This design was run with modified .lib files in place of the original ASAP7 PDK's. Gate delays, capacitances and power were changed (see the excerpt below), so these are not the results of the original ASAP7. The PDK's .lef, .gds and wire RC files are unchanged.

$ cat src/rtl/fetch_sequencer.sv
// Fetch sequencer: owns the PC, strobes the instruction memory and hands each word to decode.
// Optional build macro FETCH_HALT_ON_NOP_EN: halt after delivering a NOP_WORD instruction.
module fetch_sequencer #(
    parameter int unsigned       ADDR_W   = 5,
    parameter int unsigned       DATA_W   = 32,
    parameter int unsigned       PROG_LEN = 32,
    parameter logic [DATA_W-1:0] NOP_WORD = 32'h00000013
) (
    input  logic              clk,
    input  logic              rst,
    input  logic              step_btn,
    input  logic              run_mode,
    output logic              mem_en,
    output logic [ADDR_W-1:0] pc_out,
    input  logic [DATA_W-1:0] instr_in,
    output logic [DATA_W-1:0] instr_out,
    output logic              instr_valid,
    input  logic              instr_ready,
    input  logic              jump_en,
    input  logic [ADDR_W-1:0] jump_addr,
    output logic              halted
);

    typedef enum logic [1:0] {
        S_IDLE,
        S_FETCH,
        S_HOLD,
        S_HALT
    } state_e;

    localparam logic [ADDR_W-1:0] LAST_PC = ADDR_W'(PROG_LEN - 1);

`ifdef FETCH_HALT_ON_NOP_EN
    localparam bit HALT_ON_NOP = 1'b1;
`else
    localparam bit HALT_ON_NOP = 1'b0;
`endif

    state_e              state_q, state_d;
    logic [ADDR_W-1:0]   pc_q, pc_d;
    logic [DATA_W-1:0]   instr_q, instr_d;
    logic                valid_q, valid_d;
    logic                halted_q, halted_d;
    logic                btn_prev_q;

    logic step_pulse;
    logic handshake;
    logic end_of_prog;

    assign step_pulse = step_btn & ~btn_prev_q;
    assign handshake  = valid_q & instr_ready;
    // A delivered word ends the program at the last PC, or on a NOP when that build option is on.
    assign end_of_prog = (pc_q == LAST_PC) || (HALT_ON_NOP && (instr_q == NOP_WORD));

    // NOTE: every variable gets its default before the case so no path can infer a latch.
    always_comb begin
        state_d  = state_q;
        pc_d     = pc_q;
        instr_d  = instr_q;
        valid_d  = valid_q;
        halted_d = halted_q;

        unique case (state_q)
            S_IDLE: begin
                if (run_mode || step_pulse) begin
                    state_d = S_FETCH;
                end
            end

            S_FETCH: begin
                instr_d = instr_in;
                valid_d = 1'b1;
                state_d = S_HOLD;
            end

            S_HOLD: begin
                if (handshake) begin
                    valid_d = 1'b0;
                    if (jump_en) begin
                        pc_d    = jump_addr;
                        state_d = run_mode ? S_FETCH : S_IDLE;
                    end else if (end_of_prog) begin
                        halted_d = 1'b1;
                        state_d  = S_HALT;
                    end else begin
                        pc_d    = pc_q + 1'b1;
                        state_d = run_mode ? S_FETCH : S_IDLE;
                    end
                end
            end

            S_HALT: begin
                valid_d  = 1'b0;
                halted_d = 1'b1;
            end

            default: begin
                state_d = S_IDLE;
            end
        endcase
    end

    // NOTE: state registers use non-blocking assignment so all of them update together at the edge.
    always_ff @(posedge clk) begin
        if (rst) begin
            state_q    <= S_IDLE;
            pc_q       <= '0;
            instr_q    <= '0;
            valid_q    <= 1'b0;
            halted_q   <= 1'b0;
            // Treat the button as already pressed so one held through reset is not a step request.
            btn_prev_q <= 1'b1;
        end else begin
            state_q    <= state_d;
            pc_q       <= pc_d;
            instr_q    <= instr_d;
            valid_q    <= valid_d;
            halted_q   <= halted_d;
            btn_prev_q <= step_btn;
        end
    end

    assign mem_en      = (state_q == S_FETCH);
    assign pc_out      = pc_q;
    assign instr_out   = instr_q;
    assign instr_valid = valid_q;
    assign halted      = halted_q;

endmodule

$ cat config.mk
export PLATFORM = asap7
export DESIGN_NAME = fetch_sequencer
export DESIGN_NICKNAME = d
export VERILOG_FILES = /design/src/rtl/fetch_sequencer.sv
export SDC_FILE = /design/constraint.sdc
export NUM_CORES = 1
export LEC_CHECK = 0
export BC_NLDM_LIB_FILES = /design/modified/asap7sc7p5t_AO_RVT_FF_nldm_211120.lib /design/modified/asap7sc7p5t_INVBUF_RVT_FF_nldm_220122.lib /design/modified/asap7sc7p5t_OA_RVT_FF_nldm_211120.lib /design/modified/asap7sc7p5t_SIMPLE_RVT_FF_nldm_211120.lib /design/modified/asap7sc7p5t_SEQ_RVT_FF_nldm_220123.lib
export BUFFER_PORTS_ARGS = -buffer_cell BUFx2_ASAP7_75t_R
export CAP_MARGIN = 20
export CORE_MARGIN = 1.2
export CORE_UTILIZATION = 47
export CORNER = BC
export DETAILED_ROUTE_END_ITERATION = 10
export PLACE_DENSITY = 0.76
export SLEW_MARGIN = 20
export SYNTH_ARGS = -nofsm -noshare
export SYNTH_HDL_FRONTEND = slang
export SYNTH_SLANG_ARGS = --single-unit
$ cat constraint.sdc
# times in ps, capacitances in fF
create_clock -name clk -period 342 [get_ports clk]
set_input_delay 0 -clock clk [delete_from_list [all_inputs] [get_ports clk]]
set_output_delay 0 -clock clk [all_outputs]
set_load 2 [all_outputs]
$ cat asap7_excerpts/config.mk
# Excerpt of asap7/config.mk
# A value set with ?= is a default, which the design's own settings replace.
export DONT_USE_CELLS          = *x1p*_ASAP7* *xp*_ASAP7*
export DONT_USE_CELLS          += SDF* ICG*
export IO_PLACER_H             ?= M4
export IO_PLACER_V             ?= M5
export PLACE_DENSITY ?= 0.60
export MIN_ROUTING_LAYER       ?= M2
export MIN_CLK_ROUTING_LAYER   ?= M4
export MAX_ROUTING_LAYER       ?= M7
$ cat asap7_excerpts/tech.lef
# Excerpt of asap7/lef/asap7_tech_1x_201209.lef
LAYER M1
  TYPE ROUTING ;
  DIRECTION VERTICAL ;
  PITCH 0.036 ;
  WIDTH 0.018 ;
END M1
LAYER M2
  TYPE ROUTING ;
  DIRECTION HORIZONTAL ;
  WIDTH 0.018 ;
  PITCH 0.045 0.036 ;
END M2
LAYER M3
  TYPE ROUTING ;
  DIRECTION VERTICAL ;
  PITCH 0.036 ;
  WIDTH 0.018 ;
END M3
LAYER M4
  TYPE ROUTING ;
  DIRECTION HORIZONTAL ;
  PITCH 0.048 ;
  WIDTH 0.024 ;
END M4
LAYER M5
  TYPE ROUTING ;
  DIRECTION VERTICAL ;
  PITCH 0.048 ;
  WIDTH 0.024 ;
END M5
LAYER M6
  TYPE ROUTING ;
  DIRECTION HORIZONTAL ;
  PITCH 0.064 ;
  WIDTH 0.032 ;
END M6
LAYER M7
  TYPE ROUTING ;
  DIRECTION VERTICAL ;
  PITCH 0.064 ;
  WIDTH 0.032 ;
  TYPE ROUTING ;
  DIRECTION VERTICAL ;
END M7
# Excerpt of asap7/lef/asap7sc7p5t_28_R_1x_220121a.lef
SITE asap7sc7p5t
  CLASS CORE ;
  SIZE 0.054 BY 0.270 ;
END asap7sc7p5t
$ cat asap7_excerpts/setRC.tcl
# Excerpt of asap7/setRC.tcl
# kohm/um and fF/um, for estimates until the routed wires are extracted.
set_layer_rc -layer M2 -resistance 4.62311E-02 -capacitance 1.84542E-01
set_layer_rc -layer M3 -resistance 3.63251E-02 -capacitance 1.53955E-01
set_layer_rc -layer M4 -resistance 2.03083E-02 -capacitance 1.89434E-01
set_layer_rc -layer M5 -resistance 1.93005E-02 -capacitance 1.71593E-01
set_layer_rc -layer M6 -resistance 1.18619E-02 -capacitance 1.76146E-01
set_layer_rc -layer M7 -resistance 1.25311E-02 -capacitance 1.47030E-01
set_wire_rc -signal -resistance 3.23151E-02 -capacitance 1.73323E-01
set_wire_rc -clock -resistance 5.13971E-02 -capacitance 1.44549E-01
$ cat asap7_excerpts/modified/cells.lib
/* modified .lib: these are not the original PDK's values */
/* An excerpt, not the whole library; the values are the modified ones that the flow read. It holds,
   for a selection of cell families, the type with the most total area after synthesis of run 1. It
   also covers part of the worst setup path after synthesis of run 1. Delay tables are given for
   some arcs of that path, cut to the rows and columns near its slews and loads. Of an arc's
   conditions, only those that set its delay on the path are kept. The other tables are samples, cut
   to their first index points. All files have the units and conditions of the first. Other cells,
   attributes and tables are omitted. */
/* /design/modified/asap7sc7p5t_AO_RVT_FF_nldm_211120.lib (modified) */
library (asap7sc7p5t_AO_RVT_FF_nldm_211120) {
  delay_model : table_lookup;
  capacitive_load_unit (1,ff);
  leakage_power_unit : "1pW";
  time_unit : "1ps";
  voltage_unit : "1V";
  input_threshold_pct_fall : 50;
  input_threshold_pct_rise : 50;
  nom_voltage : 0.77;
  output_threshold_pct_fall : 50;
  output_threshold_pct_rise : 50;
  slew_lower_threshold_pct_fall : 10;
  slew_lower_threshold_pct_rise : 10;
  slew_upper_threshold_pct_fall : 90;
  slew_upper_threshold_pct_rise : 90;
  lu_table_template (delay_template_7x7_x1) {
    variable_1 : input_net_transition;
    variable_2 : total_output_net_capacitance;
  }
  cell (AO21x1_ASAP7_75t_R) {
    area : 0.08748;
    leakage_power () {
      value : 83.6554;
    }
    pin (Y) {
      direction : output;
      function : "(A1 * A2) + (B)";
    }
    pin (A1) {
      direction : input;
      capacitance : 0.496006;
    }
    pin (A2) {
      direction : input;
      capacitance : 0.507338;
    }
    pin (B) {
      direction : input;
      capacitance : 0.50757;
    }
  }
  cell (AO32x1_ASAP7_75t_R) {
    area : 0.11664;
    pin (Y) {
      direction : output;
      function : "(A1 * A2 * A3) + (B1 * B2)";
      timing () {
        related_pin : "A3";
        timing_sense : positive_unate;
        timing_type : combinational;
        when : "(A1 * A2 * B1 * !B2)";
        cell_fall (delay_template_7x7_x1) {
          index_1 ("5, 10, 20");
          index_2 ("0.72, 1.44");
          values ( \
            "33.5845, 37.3889", \
            "35.3981, 39.2109", \
            "39.1089, 42.9227" \
          );
        }
      }
    }
    pin (A1) {
      direction : input;
      capacitance : 0.444746;
    }
    pin (A2) {
      direction : input;
      capacitance : 0.37579;
    }
    pin (A3) {
      direction : input;
      capacitance : 0.413958;
    }
    pin (B1) {
      direction : input;
      capacitance : 0.388727;
    }
    pin (B2) {
      direction : input;
      capacitance : 0.354471;
    }
  }
}
/* /design/modified/asap7sc7p5t_INVBUF_RVT_FF_nldm_220122.lib (modified) */
library (asap7sc7p5t_INVBUF_RVT_FF_nldm_211120) {
  lu_table_template (delay_template_7x7_x1) {
    variable_1 : input_net_transition;
    variable_2 : total_output_net_capacitance;
  }
  power_lut_template (power_template_7x7_x1) {
    variable_1 : input_transition_time;
    variable_2 : total_output_net_capacitance;
  }
  cell (BUFx2_ASAP7_75t_R) {
    area : 0.0729;
    leakage_power () {
      value : 133.077;
    }
    pin (Y) {
      direction : output;
      function : "A";
      internal_power () {
        related_pin : "A";
        rise_power (power_template_7x7_x1) {
          index_1 ("5, 10");
          index_2 ("1.44, 2.88, 5.76");
          values ( \
            "0.180246, 0.188471, 0.197202", \
            "0.17485, 0.182013, 0.190324" \
          );
        }
      }
    }
    pin (A) {
      direction : input;
      capacitance : 0.634746;
    }
  }
  cell (BUFx6f_ASAP7_75t_R) {
    area : 0.1458;
    pin (Y) {
      direction : output;
      function : "A";
      timing () {
        related_pin : "A";
        timing_sense : positive_unate;
        timing_type : combinational;
        cell_fall (delay_template_7x7_x1) {
          index_1 ("5, 10, 20");
          index_2 ("2.88, 5.76");
          values ( \
            "15.6272, 17.8126", \
            "17.9092, 20.0787", \
            "22.0304, 24.2335" \
          );
        }
      }
    }
    pin (A) {
      direction : input;
      capacitance : 1.46648;
    }
  }
  cell (INVx1_ASAP7_75t_R) {
    area : 0.04374;
    leakage_power () {
      value : 45.3365;
    }
    pin (Y) {
      direction : output;
      function : "!A";
    }
    pin (A) {
      direction : input;
      capacitance : 0.587996;
    }
  }
  cell (INVx5_ASAP7_75t_R) {
    area : 0.10206;
    pin (Y) {
      direction : output;
      function : "!A";
      timing () {
        related_pin : "A";
        timing_sense : negative_unate;
        timing_type : combinational;
        cell_fall (delay_template_7x7_x1) {
          index_1 ("40, 80");
          index_2 ("2.88, 5.76");
          values ( \
            "9.51271, 13.2777", \
            "11.6357, 16.6441" \
          );
        }
      }
    }
    pin (A) {
      direction : input;
      capacitance : 2.77644;
    }
  }
}
/* /design/modified/asap7sc7p5t_OA_RVT_FF_nldm_211120.lib (modified) */
library (asap7sc7p5t_OA_RVT_FF_nldm_211120) {
  lu_table_template (delay_template_7x7_x1) {
    variable_1 : input_net_transition;
    variable_2 : total_output_net_capacitance;
  }
  power_lut_template (power_template_7x7_x1) {
    variable_1 : input_transition_time;
    variable_2 : total_output_net_capacitance;
  }
  cell (OA211x2_ASAP7_75t_R) {
    area : 0.11664;
    leakage_power () {
      value : 170.299;
    }
    pin (Y) {
      direction : output;
      function : "(A1 * B * C) + (A2 * B * C)";
      timing () {
        related_pin : "A1";
        timing_sense : positive_unate;
        timing_type : combinational;
        cell_rise (delay_template_7x7_x1) {
          index_1 ("5, 10");
          index_2 ("1.44, 2.88");
          values ( \
            "24.0052, 27.5819", \
            "25.7656, 29.2237" \
          );
        }
      }
      internal_power () {
        related_pin : "C";
        when : "(!A1 * A2 * B)";
        rise_power (power_template_7x7_x1) {
          index_1 ("5, 10, 20");
          index_2 ("1.44, 2.88");
          values ( \
            "0.297501, 0.305279", \
            "0.294742, 0.302257", \
            "0.291318, 0.297666" \
          );
        }
      }
    }
    pin (A1) {
      direction : input;
      capacitance : 0.411286;
    }
    pin (A2) {
      direction : input;
      capacitance : 0.433518;
    }
    pin (B) {
      direction : input;
      capacitance : 0.332133;
    }
    pin (C) {
      direction : input;
      capacitance : 0.339918;
    }
  }
}
/* /design/modified/asap7sc7p5t_SIMPLE_RVT_FF_nldm_211120.lib (modified) */
library (asap7sc7p5t_SIMPLE_RVT_FF_nldm_250407) {
  lu_table_template (delay_template_7x7) {
    variable_1 : input_net_transition;
    variable_2 : total_output_net_capacitance;
  }
  cell (AND2x2_ASAP7_75t_R) {
    area : 0.08748;
    cell_leakage_power : 110.581;
    leakage_power () {
      value : 110.581;
    }
    pin (Y) {
      direction : output;
      function : "(A * B)";
      timing () {
        related_pin : "A";
        timing_sense : positive_unate;
        timing_type : combinational;
        cell_rise (delay_template_7x7) {
          index_1 ("5, 10");
          index_2 ("1.44, 2.88");
          values ( \
            "15.686, 18.3719", \
            "16.733, 19.4163" \
          );
        }
      }
    }
    pin (A) {
      direction : input;
      capacitance : 0.520285;
    }
    pin (B) {
      direction : input;
      capacitance : 0.53085;
    }
  }
  cell (NAND2x1_ASAP7_75t_R) {
    area : 0.08748;
    cell_leakage_power : 122.678;
    leakage_power () {
      value : 122.678;
    }
    pin (Y) {
      direction : output;
      function : "(!A) + (!B)";
      timing () {
        related_pin : "A";
        timing_sense : negative_unate;
        timing_type : combinational;
        cell_rise (delay_template_7x7) {
          index_1 ("5, 10");
          index_2 ("0.72, 1.44");
          values ( \
            "9.15083, 11.5135", \
            "11.0849, 13.4617" \
          );
        }
      }
    }
    pin (A) {
      direction : input;
      capacitance : 1.24083;
    }
    pin (B) {
      direction : input;
      capacitance : 1.24263;
    }
  }
  cell (NOR2x1_ASAP7_75t_R) {
    area : 0.08748;
    cell_leakage_power : 56.4237;
    leakage_power () {
      value : 56.4237;
    }
    pin (Y) {
      direction : output;
      function : "(!A * !B)";
      timing () {
        related_pin : "A";
        timing_sense : negative_unate;
        timing_type : combinational;
        cell_rise (delay_template_7x7) {
          index_1 ("5, 10");
          index_2 ("0.72, 1.44");
          values ( \
            "6.6585, 8.51233", \
            "7.85451, 9.76751" \
          );
        }
      }
    }
    pin (A) {
      direction : input;
      capacitance : 1.11123;
    }
    pin (B) {
      direction : input;
      capacitance : 1.12627;
    }
  }
  cell (OR3x1_ASAP7_75t_R) {
    area : 0.08748;
    cell_leakage_power : 66.9822;
    leakage_power () {
      value : 66.9822;
    }
    pin (Y) {
      direction : output;
      function : "(A) + (B) + (C)";
      timing () {
        related_pin : "B";
        timing_sense : positive_unate;
        timing_type : combinational;
        cell_fall (delay_template_7x7) {
          index_1 ("5, 10, 20");
          index_2 ("0.72, 1.44");
          values ( \
            "24.7898, 28.098", \
            "26.1545, 29.4541", \
            "28.9925, 32.2893" \
          );
        }
      }
    }
    pin (A) {
      direction : input;
      capacitance : 0.607936;
    }
    pin (B) {
      direction : input;
      capacitance : 0.570264;
    }
    pin (C) {
      direction : input;
      capacitance : 0.601029;
    }
  }
}
/* /design/modified/asap7sc7p5t_SEQ_RVT_FF_nldm_220123.lib (modified) */
library (asap7sc7p5t_SEQ_RVT_FF_nldm_220123) {
  lu_table_template (delay_template_7x7) {
    variable_1 : input_net_transition;
    variable_2 : total_output_net_capacitance;
  }
  power_lut_template (passive_power_template_7x1) {
    variable_1 : input_transition_time;
  }
  cell (DFFHQNx1_ASAP7_75t_R) {
    area : 0.2916;
    leakage_power () {
      value : 147.684;
    }
    pin (QN) {
      direction : output;
      function : "IQN";
      timing () {
        related_pin : "CLK";
        timing_sense : non_unate;
        timing_type : rising_edge;
        cell_rise (delay_template_7x7) {
          index_1 ("5, 10");
          index_2 ("2.88, 5.76");
          values ( \
            "75.7086, 91.9361", \
            "78.4485, 94.7126" \
          );
        }
      }
    }
    pin (CLK) {
      direction : input;
      capacitance : 0.475029;
      internal_power () {
        when : "(!D * !QN)";
        fall_power (passive_power_template_7x1) {
          index_1 ("5, 10");
          values ( \
            "0.649645, 0.644401" \
          );
        }
      }
    }
    pin (D) {
      direction : input;
      capacitance : 0.565429;
    }
    ff (IQN,IQNN) {
      clocked_on : "CLK";
      next_state : "!D";
    }
  }
}
# results with the modified .lib
**Word level (Yosys, flattened, before mapping)**

Cells that the tools add are included.

- Output and inout port bits: 40
- Logic and storage cells: 42
- Register bits after elaboration: 42
- Input port bits: 43

- Bitwise gates (word level): 3
- Reductions and logical operators: 9
- Muxes and demuxes: 14
- Add/sub/neg operators: 1
- Equality and inequality tests: 9

Operators with widths:

| operator | count |
|---|---|
| 5-bit two-way mux | 2 |
| 2-bit != test, second input constant | 5 |
| 2-bit two-way mux | 4 |
| 2-bit one-hot mux with 3 select lines | 1 |
| 3-bit AND reduction | 2 |
| 3-bit nonzero test | 2 |
| 5-bit by 1-bit adder with 5-bit output, second input constant | 1 |
| 5-bit == test, second input constant | 1 |
| 1-bit two-way mux | 5 |
| 2-bit == test, second input constant | 2 |
| 4-bit AND reduction | 1 |
| 1-bit one-hot mux with 3 select lines | 1 |
| 1-bit AND | 2 |
| 2-bit by 1-bit == test with 1-bit output, second input constant | 1 |
| 2-bit logical NOT | 1 |
| 1-bit one-hot mux with 2 select lines | 1 |
| 2-bit AND reduction | 1 |
| 2-bit nonzero test | 1 |
| 1-bit logical OR | 1 |
| 1-bit inverter | 1 |

**Depth between registers and ports, before layout**

Gate-level depths: netlist of run 1.

- Depth after elaboration: 5
- Depth in mapped cells: 6
- Mapped depth without buffers: 4

**Worst setup path before layout of run 1**

No wires, ideal clock.

- Path kind: flip-flop to flip-flop
- Start: reg state_q[0]
- End: reg pc_q[0] (netlist: pc_out[0])
- Setup time: 12.6 ps
- Clock period less this slack: 250.8 ps
- Required time: 329.4 ps
- Stages on the path, launching flop included: 7
- Slack: 91.2 ps
- Data arrival time: 238.2 ps
- Path buffers: 2
- Cell sequence: DFFHQNx1 INVx5 OR4x1 BUFx6f OR3x1 AO32x1 BUFx3

- Word-level cells in the longest chain between the ends: 2

RTL lines:

| element | RTL line | source |
|---|---|---|
| from (decl) | 39 | `state_e state_q, state_d;` |
| from (signal assigned) | 114 | `state_q <= state_d;` |
| 2-bit == test | 63 | `unique case (state_q)` |
| 3-bit AND reduction (no source line) | -- |  |
| to (signal assigned) | 115 | `pc_q <= pc_d;` |
| to (decl) | 40 | `logic [ADDR_W-1:0] pc_q, pc_d;` |

Every way passes these cells.
A chain may end at the register's enable or synchronous reset.

**Worst setup path in the final report of run 1**

- Start: reg state_q[0]
- End: out mem_en

- Word-level cells in the longest chain between the ends: 1

RTL lines:

| element | RTL line | source |
|---|---|---|
| 2-bit by 1-bit == test with 1-bit output | 123 | `assign mem_en = (state_q == S_FETCH);` |
| to (decl) | 13 | `output logic mem_en,` |

Every way passes these cells.

**Cells and area after synthesis of run 1, for the excerpt's cell types**

Instances and area:

| library cell | count | area (um^2) |
|---|---|---|
| DFFHQNx1 | 42 | 12.247 |
| OA211x2 | 36 | 4.199 |
| BUFx2 | 49 | 3.572 |
| AO21x1 | 38 | 3.324 |
| INVx1 | 44 | 1.925 |
| AND2x2 | 5 | 0.437 |
| NOR2x1 | 5 | 0.437 |
| OR3x1 | 5 | 0.437 |
| AO32x1 | 3 | 0.350 |
| NAND2x1 | 2 | 0.175 |
| BUFx6f | 1 | 0.146 |
| INVx5 | 1 | 0.102 |
| types not in the excerpt (11) | 18 | 2.231 |
| all cells | 249 | 29.583 |

**Cell delays on the worst setup path before layout of run 1**

No wires, ideal clock.

- Path kind: flip-flop to flip-flop
- Launch clock arrival: 0.0 ps

Arcs:

| library cell | pins | edges | slew at the input (ps) | fanout | output load (fF) | arc delay (ps) |
|---|---|---|---|---|---|---|
| DFFHQNx1 | CLK->QN | rise->rise | 0.0 | 4 | 4.75 | 83.5 |
| INVx5 | A->Y | rise->fall | 64.7 | 9 | 5.67 | 15.2 |
| OR4x1 | A->Y | fall->fall | 20.5 | 1 | 1.46 | 36.8 |
| BUFx6f | A->Y | fall->fall | 18.6 | 7 | 5.60 | 23.5 |
| OR3x1 | B->Y | fall->fall | 11.4 | 1 | 0.41 | 25.1 |
| AO32x1 | A3->Y | fall->fall | 9.2 | 1 | 0.76 | 35.3 |
| BUFx3 | A->Y | fall->fall | 13.8 | 1 | 0.56 | 18.7 |

- Data arrival time: 238.2 ps
- Required time: 329.4 ps
- Slack: 91.2 ps

# results with the modified .lib
==> metrics.log, run 1 <==
[metrics] weighted congestion at the end of routability-driven global placement: around 0.52
[metrics] Core Util, Final: between 70% and 80%
[metrics] CP arrival: 328 ps
[metrics] number of buffers inserted by port buffering: 82
[metrics] Worst-Skew Late Latency: 55 ps
[metrics] worst min-delay path category: in -> reg
[metrics] top post-synthesis cells by count: BUFx2_ASAP7_75t_R (49), INVx1_ASAP7_75t_R (44), DFFHQNx1_ASAP7_75t_R (42)
[metrics] tightest slew margin relative to the limit: just under 50%
[metrics] fraction of the yosys area taken by sequential cells: between 40% and 50%
[metrics] Hold Violations, Final: 0
[metrics] highest signal layer in the routed design: M5
[metrics] aggregate negative setup slack: 0 ps
[metrics] per-cell routed wire length: between 1.5 and 2 um
[metrics] post-layout total power: about 0.52 mW
[metrics] # nets final: between 400 and 500
[metrics] CTS sink cnt: between 40 and 50
[metrics] worst reg2reg endpoint: instr_out[6]
[metrics] Post-Syn Area: between 20 and 30 um2
[metrics] type of destination of the critical path: output pin
[metrics] all-layer global routing usage: 7.919%
[metrics] row count: 28
[metrics] Starting Density: 49.63%
[metrics] DP Worst Slack: between 60 and 70 ps
[metrics] hold path cells: 4
[metrics] Final Max Tran Viols: 0
[metrics] startpoint types: register
[metrics] M3 wire length: 335 um
[metrics] remaining antenna violation count: 0
[metrics] largest net degree at the start of global routing: 37
[metrics] ratio of total power to cell area: between 10000 and 15000 nW/um2
[metrics] first-pass GRT wire length: ~1100 um
[metrics] Max clock buf depth: 2
[metrics] run status: complete, no violations
[metrics] worst reg-to-reg setup slack: 30 ps
[metrics] number of cells traversed by the worst register-to-register path: 4
[metrics] standard cell area after detailed placement: between 30 and 40 um2
[metrics] RSZ-0062 raised after global routing: false
[metrics] maximum net fanout on the critical path: 36
[metrics] routed via count: roughly 2700
[metrics] hold slack final: ~0.6 ps
[metrics] Total Wirelength: 702 um
[metrics] Endpoint, Worst Hold: pc_out[2]
[metrics] cell area after layout: ~43 um2
[metrics] overflow left after global routing: 0
[metrics] CTS H-Tree Depth: 2
[metrics] shortest clock period the worst path allows after layout: 327.6 ps
[metrics] clock-pin slew on the worst setup and hold paths: roughly 37 ps
[metrics] count of unresolved DRC violations after routing: 0
[metrics] M4 WL: ~66 um
[metrics] biggest area consumer among synthesized cells: DFFHQNx1_ASAP7_75t_R
[metrics] top cell type's share of synthesized area: 41.40%
[metrics] share of synthesized registers carrying an async set or reset: 0%
[metrics] violation count after the first detailed-route iteration: 41
[metrics] gate count after technology mapping: 249
[metrics] number of buffers created by CTS: 5
[metrics] net count after synthesis: around 300
[metrics] detailed-router iteration count before antenna repair: 4
[metrics] TritonCTS clock tree: built
[metrics] synthesis-to-layout area growth: 44.06%
[metrics] most instantiated flip-flop cell in the synthesis netlist: DFFHQNx1_ASAP7_75t_R
[metrics] worst setup skew after layout: between 4 and 5 ps
[metrics] proportion of layout cells with a drive suffix above 1: between 60% and 70%
[metrics] average footprint of a synthesized cell: about 0.12 um2
[metrics] Distinct cells, synth: 23
[metrics] most frequently used cell type in the post-synthesis netlist: BUFx2_ASAP7_75t_R
[metrics] Worst Slack Setup Final: approximately 14 ps
[metrics] Peak supply drop: around 0.0037 V
[metrics] static power due to leakage: roughly 33 nW
[metrics] antenna cells: 0
[metrics] number of gates resized after cts: 0
[metrics] Total Die Area: roughly 110 um2
[metrics] cell chosen for the clock root: BUFx2_ASAP7_75t_R
[metrics] final-report setup violation count: 0
[metrics] vias in the first global route: between 2000 and 3000
[metrics] Synth Warn #: 1
[metrics] Routed M2 length: ~260 um
[metrics] maxcap violations: 0
[metrics] number of I/O pins: 83
[metrics] beginning of the worst register-to-register path: state_q[0]
[metrics] post-synthesis register bit count: between 40 and 50
[metrics] startpoint of the lowest-slack hold path: jump_addr[2]
[metrics] Final Cycle Share: between 90% and 100%
[metrics] vias per cell: just under 6
[metrics] maximum clock rate: between 3 and 4 GHz
[metrics] Cells after DPL: ~340
[metrics] die width: between 10 and 15 um
[metrics] total half-perimeter wirelength after legalization and detailed placement: roughly 440 um
[metrics] required arrival time at the worst endpoint: approximately 340 ps
[metrics] Core ar.: ~60 um2
[metrics] top cells by area, synth: DFFHQNx1_ASAP7_75t_R (41%), OA211x2_ASAP7_75t_R (14%), BUFx2_ASAP7_75t_R (12%)
[metrics] Finished Layout Cells: between 400 and 500
[metrics] Worst Setup Path Type: reg -> out
[metrics] actual slew at the worst max-slew pin: 163.5 ps
[metrics] y dimension of the die: 10.33 um
-- layout by cell type, fill, tap and decap left out, types with 2 or more instances in the layout --
| master | instances |
|---|---|
| AND2x2_ASAP7_75t_R | 5 |
| AND3x1_ASAP7_75t_R | 2 |
| AO21x1_ASAP7_75t_R | 38 |
| AO32x1_ASAP7_75t_R | 3 |
| AOI21x1_ASAP7_75t_R | 2 |
| BUFx2_ASAP7_75t_R | 203 |
| BUFx3_ASAP7_75t_R | 3 |
| DFFHQNx1_ASAP7_75t_R | 42 |
| INVx1_ASAP7_75t_R | 44 |
| NAND2x1_ASAP7_75t_R | 2 |
| NOR2x1_ASAP7_75t_R | 5 |
| OA211x2_ASAP7_75t_R | 36 |
| OR2x2_ASAP7_75t_R | 2 |
| OR3x1_ASAP7_75t_R | 5 |
| OR4x1_ASAP7_75t_R | 2 |
-- routing by layer --
layer	vias to the layer above	global-route usage (%)
M3	170	15.77
M2	1380	16.33
M7	-	0
M4	49	3.199
M5	0	3.161
M6	0	0
M1	1103	-
-- sequential cells by signal, indices dropped and copies added (netlist names) --
signal / count
state_q: 2
pc_out: 5
instr_valid: 1
instr_out: 32
halted: 1
btn_prev_q: 1
-- where the power goes --
group          switching, mW  internal (mW)
sequential           0.00980          0.207
combinational         0.0941          0.117
clock                 0.0603         0.0366
-- what timing repair did --
action,4_1_cts,5_1_grt
hold endpoints to repair,42,7
hold buffers,103,13
setup buffers,0,0
setup endpoints to repair,0,0
-- worst max path at each step --
stage	from	to	slack, ps	cells past startpoint
floorplan	state_q[0]	pc_out[0]	91	6
detailed placement	state_q[0]	instr_out[6]	63	3
finish	state_q[0]	mem_en	14	4
CTS	state_q[0]	mem_en	20	4
global placement	state_q[0]	instr_out[11]	64	3
global route	state_q[0]	mem_en	2	4
-- worst max-delay path: stages (launching register included) --
cell	delay (ps)
DFFHQNx1_ASAP7_75t_R	101
INVx5_ASAP7_75t_R	29
NAND2x1_ASAP7_75t_R	88
INVx1_ASAP7_75t_R	16
BUFx2_ASAP7_75t_R	28
-- layout make-up --
type,count,area [um2]
inverter,45,2.027
multi-input combinational,108,11.24
tap,56,1.633
clock buffer,7,0.6853
fill,302,16.99
timing repair buffer,201,14.70
clock inverter,1,0.08748
sequential,42,12.25
-- cell families after synthesis --
kind of cell	synth area share (%)
compound gates	29.18
simple gates	8.822
buf+inv	20.60
flops	41.40
Note: power is estimated with default switching activity, not from simulation.
==> inputs of run 2 (changes only) <==
--- a/config.mk
+++ b/config.mk
@@ -12,7 +12,7 @@
 export CORE_UTILIZATION = 47
 export CORNER = BC
 export DETAILED_ROUTE_END_ITERATION = 10
-export PLACE_DENSITY = 0.76
+export PLACE_DENSITY = 0.83
 export SLEW_MARGIN = 20
 export SYNTH_ARGS = -nofsm -noshare
 export SYNTH_HDL_FRONTEND = slang
# results with the modified .lib
==> metrics.log, run 2 (synthesis gave the netlist of run 1 again) <==
[metrics] run status: complete, no violations
[metrics] Critical Path End: mem_en
[metrics] Cells after DPL: 336
[metrics] required arrival time at the worst endpoint: between 300 and 400 ps
[metrics] CP arrival: between 200 and 300 ps
[metrics] all-layer global routing usage: 8.173%
[metrics] worst min-delay path category: in -> reg
[metrics] overflow left after global routing: 0
[metrics] clock-pin slew on the worst setup and hold paths: between 30 and 40 ps
[metrics] RSZ-0062 raised after global routing: false
[metrics] ratio of total power to cell area: 11830 nW/um2
[metrics] static power due to leakage: roughly 32 nW
[metrics] post-layout total power: between 0.4 and 0.5 mW
[metrics] Peak supply drop: about 0.0026 V
[metrics] switching share of power: a little under a third
[metrics] M3 wire length: ~340 um
[metrics] vias per cell: 5.930
[metrics] maxcap violations: 0
[metrics] Total Wirelength: 715 um
[metrics] number of buffers inserted by port buffering: 82
[metrics] Hold Violations, Final: 0
[metrics] remaining antenna violation count: 0
[metrics] leading cell types in the layout, fill and taps excluded: BUFx2_ASAP7_75t_R (201), INVx1_ASAP7_75t_R (46), DFFHQNx1_ASAP7_75t_R (42), AO21x1_ASAP7_75t_R (38), OA211x2_ASAP7_75t_R (36)
[metrics] Worst Setup Path Type: reg -> out
[metrics] count of unresolved DRC violations after routing: 0
[metrics] hold slack final: approximately 1 ps
[metrics] most frequent standard cell in the layout excluding fill and tap cells: BUFx2_ASAP7_75t_R
[metrics] worst setup skew after layout: ~5.4 ps
[metrics] worst reg2reg endpoint: instr_out[2]
[metrics] total of fill cells in the finished design: 300
[metrics] maximum clock rate: between 3 and 4 GHz
[metrics] aggregate negative setup slack: 0 ps
[metrics] antenna cells: 0
[metrics] cell chosen for the clock root: BUFx2_ASAP7_75t_R
[metrics] worst reg-to-reg setup slack: approximately 70 ps
[metrics] sw power: between 0.15 and 0.2 mW
[metrics] row count: 28
[metrics] portion of total power attributed to the clock network: around 14%
[metrics] final-report setup violation count: 0
[metrics] number of flip-flops in the largest register: 32
[metrics] number of buffers created by CTS: 5
[metrics] maximum net fanout on the critical path: 36
[metrics] # nets final: around 440
[metrics] setup bufs post-CTS: 0
[metrics] first-pass GRT wire length: about 1200 um
[metrics] startpoint types: register
[metrics] M4 WL: 79 um
[metrics] number of I/O pins: 83
[metrics] y dimension of the die: 10.33 um
[metrics] shortest clock period the worst path allows after layout: approximately 300 ps
[metrics] Starting Density: 49.63%
[metrics] critical path buffer and inverter count: 3
[metrics] Total Die Area: around 110 um2
[metrics] actual slew at the worst max-slew pin: 91.02 ps
[metrics] type of destination of the critical path: output pin
[metrics] Final Cycle Share: 86.81%
[metrics] TritonCTS clock tree: built
[metrics] largest net degree at the start of global routing: 37
[metrics] delay contributed by the slowest stage of the critical path: between 100 and 150 ps
[metrics] Core ar.: approximately 60 um2
[metrics] weighted congestion at the end of routability-driven global placement: between 0.4 and 0.5
[metrics] Power Internal: 0.3406 mW
[metrics] per-cell routed wire length: ~1.6 um
[metrics] routed via count: 2710
[metrics] Max clock buf depth: 2
[metrics] Routed M2 length: around 250 um
[metrics] CTS sink cnt: 42
[metrics] die width: a little over 10 um
[metrics] instance count on the critical path: 4
[metrics] proportion of layout cells with a drive suffix above 1: between 60 and 70%
[metrics] family with the most delay on the worst path: flip-flops
[metrics] synthesis-to-layout area growth: 42.68%
[metrics] CTS H-Tree Depth: 2
[metrics] slowest cell on the critical path: DFFHQNx1_ASAP7_75t_R
[metrics] Final Max Tran Viols: 0
[metrics] Comb power frac: 42.2%
[metrics] vias in the first global route: around 2600
[metrics] Worst Slack Setup Final: about 45 ps
[metrics] part of the power in registers: a little over two fifths
[metrics] beginning of the worst register-to-register path: state_q[0]
[metrics] violation count after the first detailed-route iteration: 58
[metrics] detailed-router iteration count before antenna repair: 3
[metrics] Worst-Skew Late Latency: about 54 ps
[metrics] number of cells traversed by the worst register-to-register path: 4
[metrics] DP Worst Slack: around 63 ps
[metrics] highest signal layer in the routed design: M5
[metrics] tightest slew margin relative to the limit: 71.56%
[metrics] list of cells traversed by the critical path: INVx5, NAND2x2, INVx1, BUFx2
[metrics] Finished Layout Cells: between 400 and 500
[metrics] total half-perimeter wirelength after legalization and detailed placement: roughly 430 um
[metrics] CP startpoint: state_q[0]
## run 2: final cells by class
type | instances | area [um2] | area share, %
clock inverter | 2 | 0.08748 | 0.2073
multi-input combinational | 108 | 11.30 | 26.77
tap | 56 | 1.633 | 3.869
timing repair buffer | 199 | 14.55 | 34.47
inverter | 45 | 2.027 | 4.801
sequential | 42 | 12.25 | 29.02
clock buffer | 5 | 0.3645 | 0.8636
## run 2: what timing repair did
action,4_1_cts,5_1_grt
setup endpoints to repair,0,1
endpoints found under the hold margin,41,8
resized for setup,0,1
hold buffers,101,13
## run 2: tightest hold or removal path: stages
cell                delay, ps
BUFx2_ASAP7_75t_R          14
BUFx2_ASAP7_75t_R          16
AO21x1_ASAP7_75t_R         21
AO32x1_ASAP7_75t_R         29
## run 2: routing by layer
metal	up-vias	GRT usage, %
M4	44	3.571
M7	-	0
M3	194	15.95
M1	1098	-
M6	0	0
M2	1374	17.05
M5	0	3.200
## run 2: power by group through the flow
stage,clock network [mW],logic [mW],registers (mW)
after floorplan,0,0.150,0.222
after global placement,0,0.167,0.223
after detailed placement,0,0.168,0.223
after CTS,0.0713,0.205,0.217
after global routing,0.0758,0.223,0.218
final,0.0712,0.211,0.217
## run 2: per-stage QoR
stage	utilization (%)	instance area, um2
after floorplan	-	29.58
after global placement	56.02	33.39
after detailed placement	56.02	33.39
after CTS	69.13	41.20
after global routing	70.82	42.21
final	70.82	42.21
## run 2: how the worst min path moves through the flow
stage	startpoint	end	cells past startpoint
2_1_floorplan	step_btn	btn_prev_q	1
3_3_place_gp	step_btn	btn_prev_q	2
3_5_place_dp	step_btn	btn_prev_q	2
4_1_cts	instr_in[21]	instr_out[21]	2
5_1_grt	jump_addr[2]	pc_out[2]	4
6_report	jump_addr[2]	pc_out[2]	4
==> inputs of run 3 (changes only) <==
==> constraint.sdc (replaced) <==
# times in ps, capacitances in fF
create_clock -name clk -period 342 [get_ports clk]
set_input_delay 17.1 -clock clk [delete_from_list [all_inputs] [get_ports clk]]
set_output_delay 17.1 -clock clk [all_outputs]
set_load 2 [all_outputs]
# results with the modified .lib
==> metrics.log, run 3 (synthesis gave the netlist of run 1 again) <==
[metrics] count of unresolved DRC violations after routing: 0
[metrics] leading cell types in the layout, fill and taps excluded: BUFx2_ASAP7_75t_R (159), INVx1_ASAP7_75t_R (46), DFFHQNx1_ASAP7_75t_R (42), AO21x1_ASAP7_75t_R (38), OA211x2_ASAP7_75t_R (36)
[metrics] CTS H-Tree Depth: 2
[metrics] tightest slew margin relative to the limit: a little under three quarters
[metrics] Final Cycle Share: roughly nine tenths
[metrics] Starting Density: about half
[metrics] TritonCTS clock tree: built
[metrics] routed via count: between 2000 and 3000
[metrics] total of fill cells in the finished design: between 300 and 400
[metrics] maximum clock rate: between 3 and 4 GHz
[metrics] static power due to leakage: 28.92 nW
[metrics] Routed M2 length: around 260 um
[metrics] largest net degree at the start of global routing: 37
[metrics] proportion of layout cells with a drive suffix above 1: approximately three fifths
[metrics] number of I/O pins: 83
[metrics] worst reg-to-reg setup slack: 76 ps
[metrics] synthesis-to-layout area growth: 32.33%
[metrics] per-cell routed wire length: 1.610 um
[metrics] RSZ-0062 raised after global routing: false
[metrics] startpoint types: register
[metrics] Peak supply drop: about 0.0023 V
[metrics] Max clock buf depth: 2
[metrics] remaining antenna violation count: 0
[metrics] clock-pin slew on the worst setup and hold paths: roughly 34 ps
[metrics] all-layer global routing usage: ~7.7%
[metrics] most frequent standard cell in the layout excluding fill and tap cells: BUFx2_ASAP7_75t_R
[metrics] # nets final: between 400 and 500
[metrics] overflow left after global routing: 0
[metrics] Finished Layout Cells: approximately 420
[metrics] actual slew at the worst max-slew pin: between 90 and 100 ps
[metrics] violation count after the first detailed-route iteration: between 60 and 70
[metrics] Core ar.: between 50 and 60 um2
[metrics] CP arrival: around 290 ps
[metrics] setup bufs post-CTS: 0
[metrics] vias in the first global route: about 2500
[metrics] Final Max Tran Viols: 0
[metrics] cell chosen for the clock root: BUFx2_ASAP7_75t_R
[metrics] required arrival time at the worst endpoint: roughly 320 ps
[metrics] cell area after layout: slightly below 40 um2
[metrics] row count: 28
[metrics] startpoint of the lowest-slack hold path: instr_ready
[metrics] type of destination of the critical path: output pin
[metrics] worst min-delay path category: in -> reg
[metrics] Worst Setup Path Type: reg -> out
[metrics] weighted congestion at the end of routability-driven global placement: ~0.5
[metrics] Total Die Area: roughly 110 um2
[metrics] run status: complete, no violations
[metrics] Hold Violations, Final: 0
[metrics] DP Worst Slack: between 60 and 70 ps
[metrics] final-report setup violation count: 0
[metrics] aggregate negative setup slack: 0 ps
[metrics] Worst-Skew Late Latency: about 53 ps
[metrics] standard cell area after detailed placement: approximately 33 um2
[metrics] antenna cells: 0
[metrics] vias per cell: between 6 and 7
[metrics] maximum net fanout on the critical path: 36
[metrics] detailed-router iteration count before antenna repair: 4
[metrics] CP startpoint: state_q[0]
[metrics] number of buffers inserted by port buffering: just over 80
[metrics] total half-perimeter wirelength after legalization and detailed placement: roughly 440 um
[metrics] ratio of total power to cell area: roughly 12000 nW/um2
[metrics] shortest clock period the worst path allows after layout: 305.1 ps
[metrics] worst setup skew after layout: 4.693 ps
[metrics] CTS sink cnt: between 40 and 50
[metrics] number of flip-flops in the largest register: 32
[metrics] die width: between 10 and 15 um
[metrics] beginning of the worst register-to-register path: state_q[0]
[metrics] M3 wire length: ~300 um
[metrics] number of buffers created by CTS: 5
[metrics] Cells after DPL: 336
[metrics] M4 WL: 71 um
[metrics] maxcap violations: 0
[metrics] Worst Slack Setup Final: approximately 37 ps
[metrics] first-pass GRT wire length: 1083 um
[metrics] Total Wirelength: between 600 and 700 um
[metrics] y dimension of the die: ~10 um
## run 3: changes by cell type in the layout (fill, tap and decap cells not counted), sizes merged
cell	previous run	this run
BUF	204	162
## run 3: report_power, final
part	internal [mW]	switching (mW)	leakage [nW]	total, mW
Clock	0.0171	0.0537	0.378	0.0708
Combinational	0.0994	0.0857	21.9	0.185
Sequential	0.207	0.0103	6.67	0.217
Total	0.323	0.150	28.9	0.473
## run 3: path summary, 6_finish.rpt
| check | to | depth (start not counted) |
|---|---|---|
| worst max-delay path | mem_en | 4 |
| worst min-delay path | state_q[1] | 4 |
| worst max register to register | pc_out[0] | 4 |
| worst min register to register | halted | 1 |
## run 3: through the flow
step	power, mW	utilization [%]	hold WS, ps
after detailed placement	0.3918	56.02	36.83
final	0.4731	65.68	1.599
after floorplan	0.3725	-	19.75
after global placement	0.3897	56.02	36.65
after CTS	0.4731	65.46	0.3221
after global routing	0.4905	65.68	0.06926
## run 3: worst max-delay path: stages (launching register included)
cell and delay [ps]:
DFFHQNx1_ASAP7_75t_R 100, INVx5_ASAP7_75t_R 32, NAND2x2_ASAP7_75t_R 56, INVx1_ASAP7_75t_R 13, BUFx2_ASAP7_75t_R 26
## run 3: cell type report
cell class / count / area [um2] / share of cell area, %
Inverter: 45 / 2.027 / 5.177
Timing Repair Buffer: 157 / 11.49 / 29.35
Multi-Input combinational cell: 108 / 11.30 / 28.86
Sequential cell: 42 / 12.25 / 31.28
Clock inverter: 2 / 0.08748 / 0.2235
Tap cell: 56 / 1.633 / 4.171
Clock buffer: 5 / 0.3645 / 0.9311
## run 3: what timing repair did
action                                  CTS  global route
endpoints found under the hold margin    38             1
gates resized for setup                   0             1
endpoints found under the setup margin    0             1
hold buffers                             71             1
## run 3: layer usage
layer	GRT usage (%)	up-vias	part of all wire (%)
M4	3.534	43	11
M1	-	1014	-
M7	0	-	0
M5	2.930	0	5.4
M6	0	0	0
M2	15.82	1283	38
M3	14.95	177	46
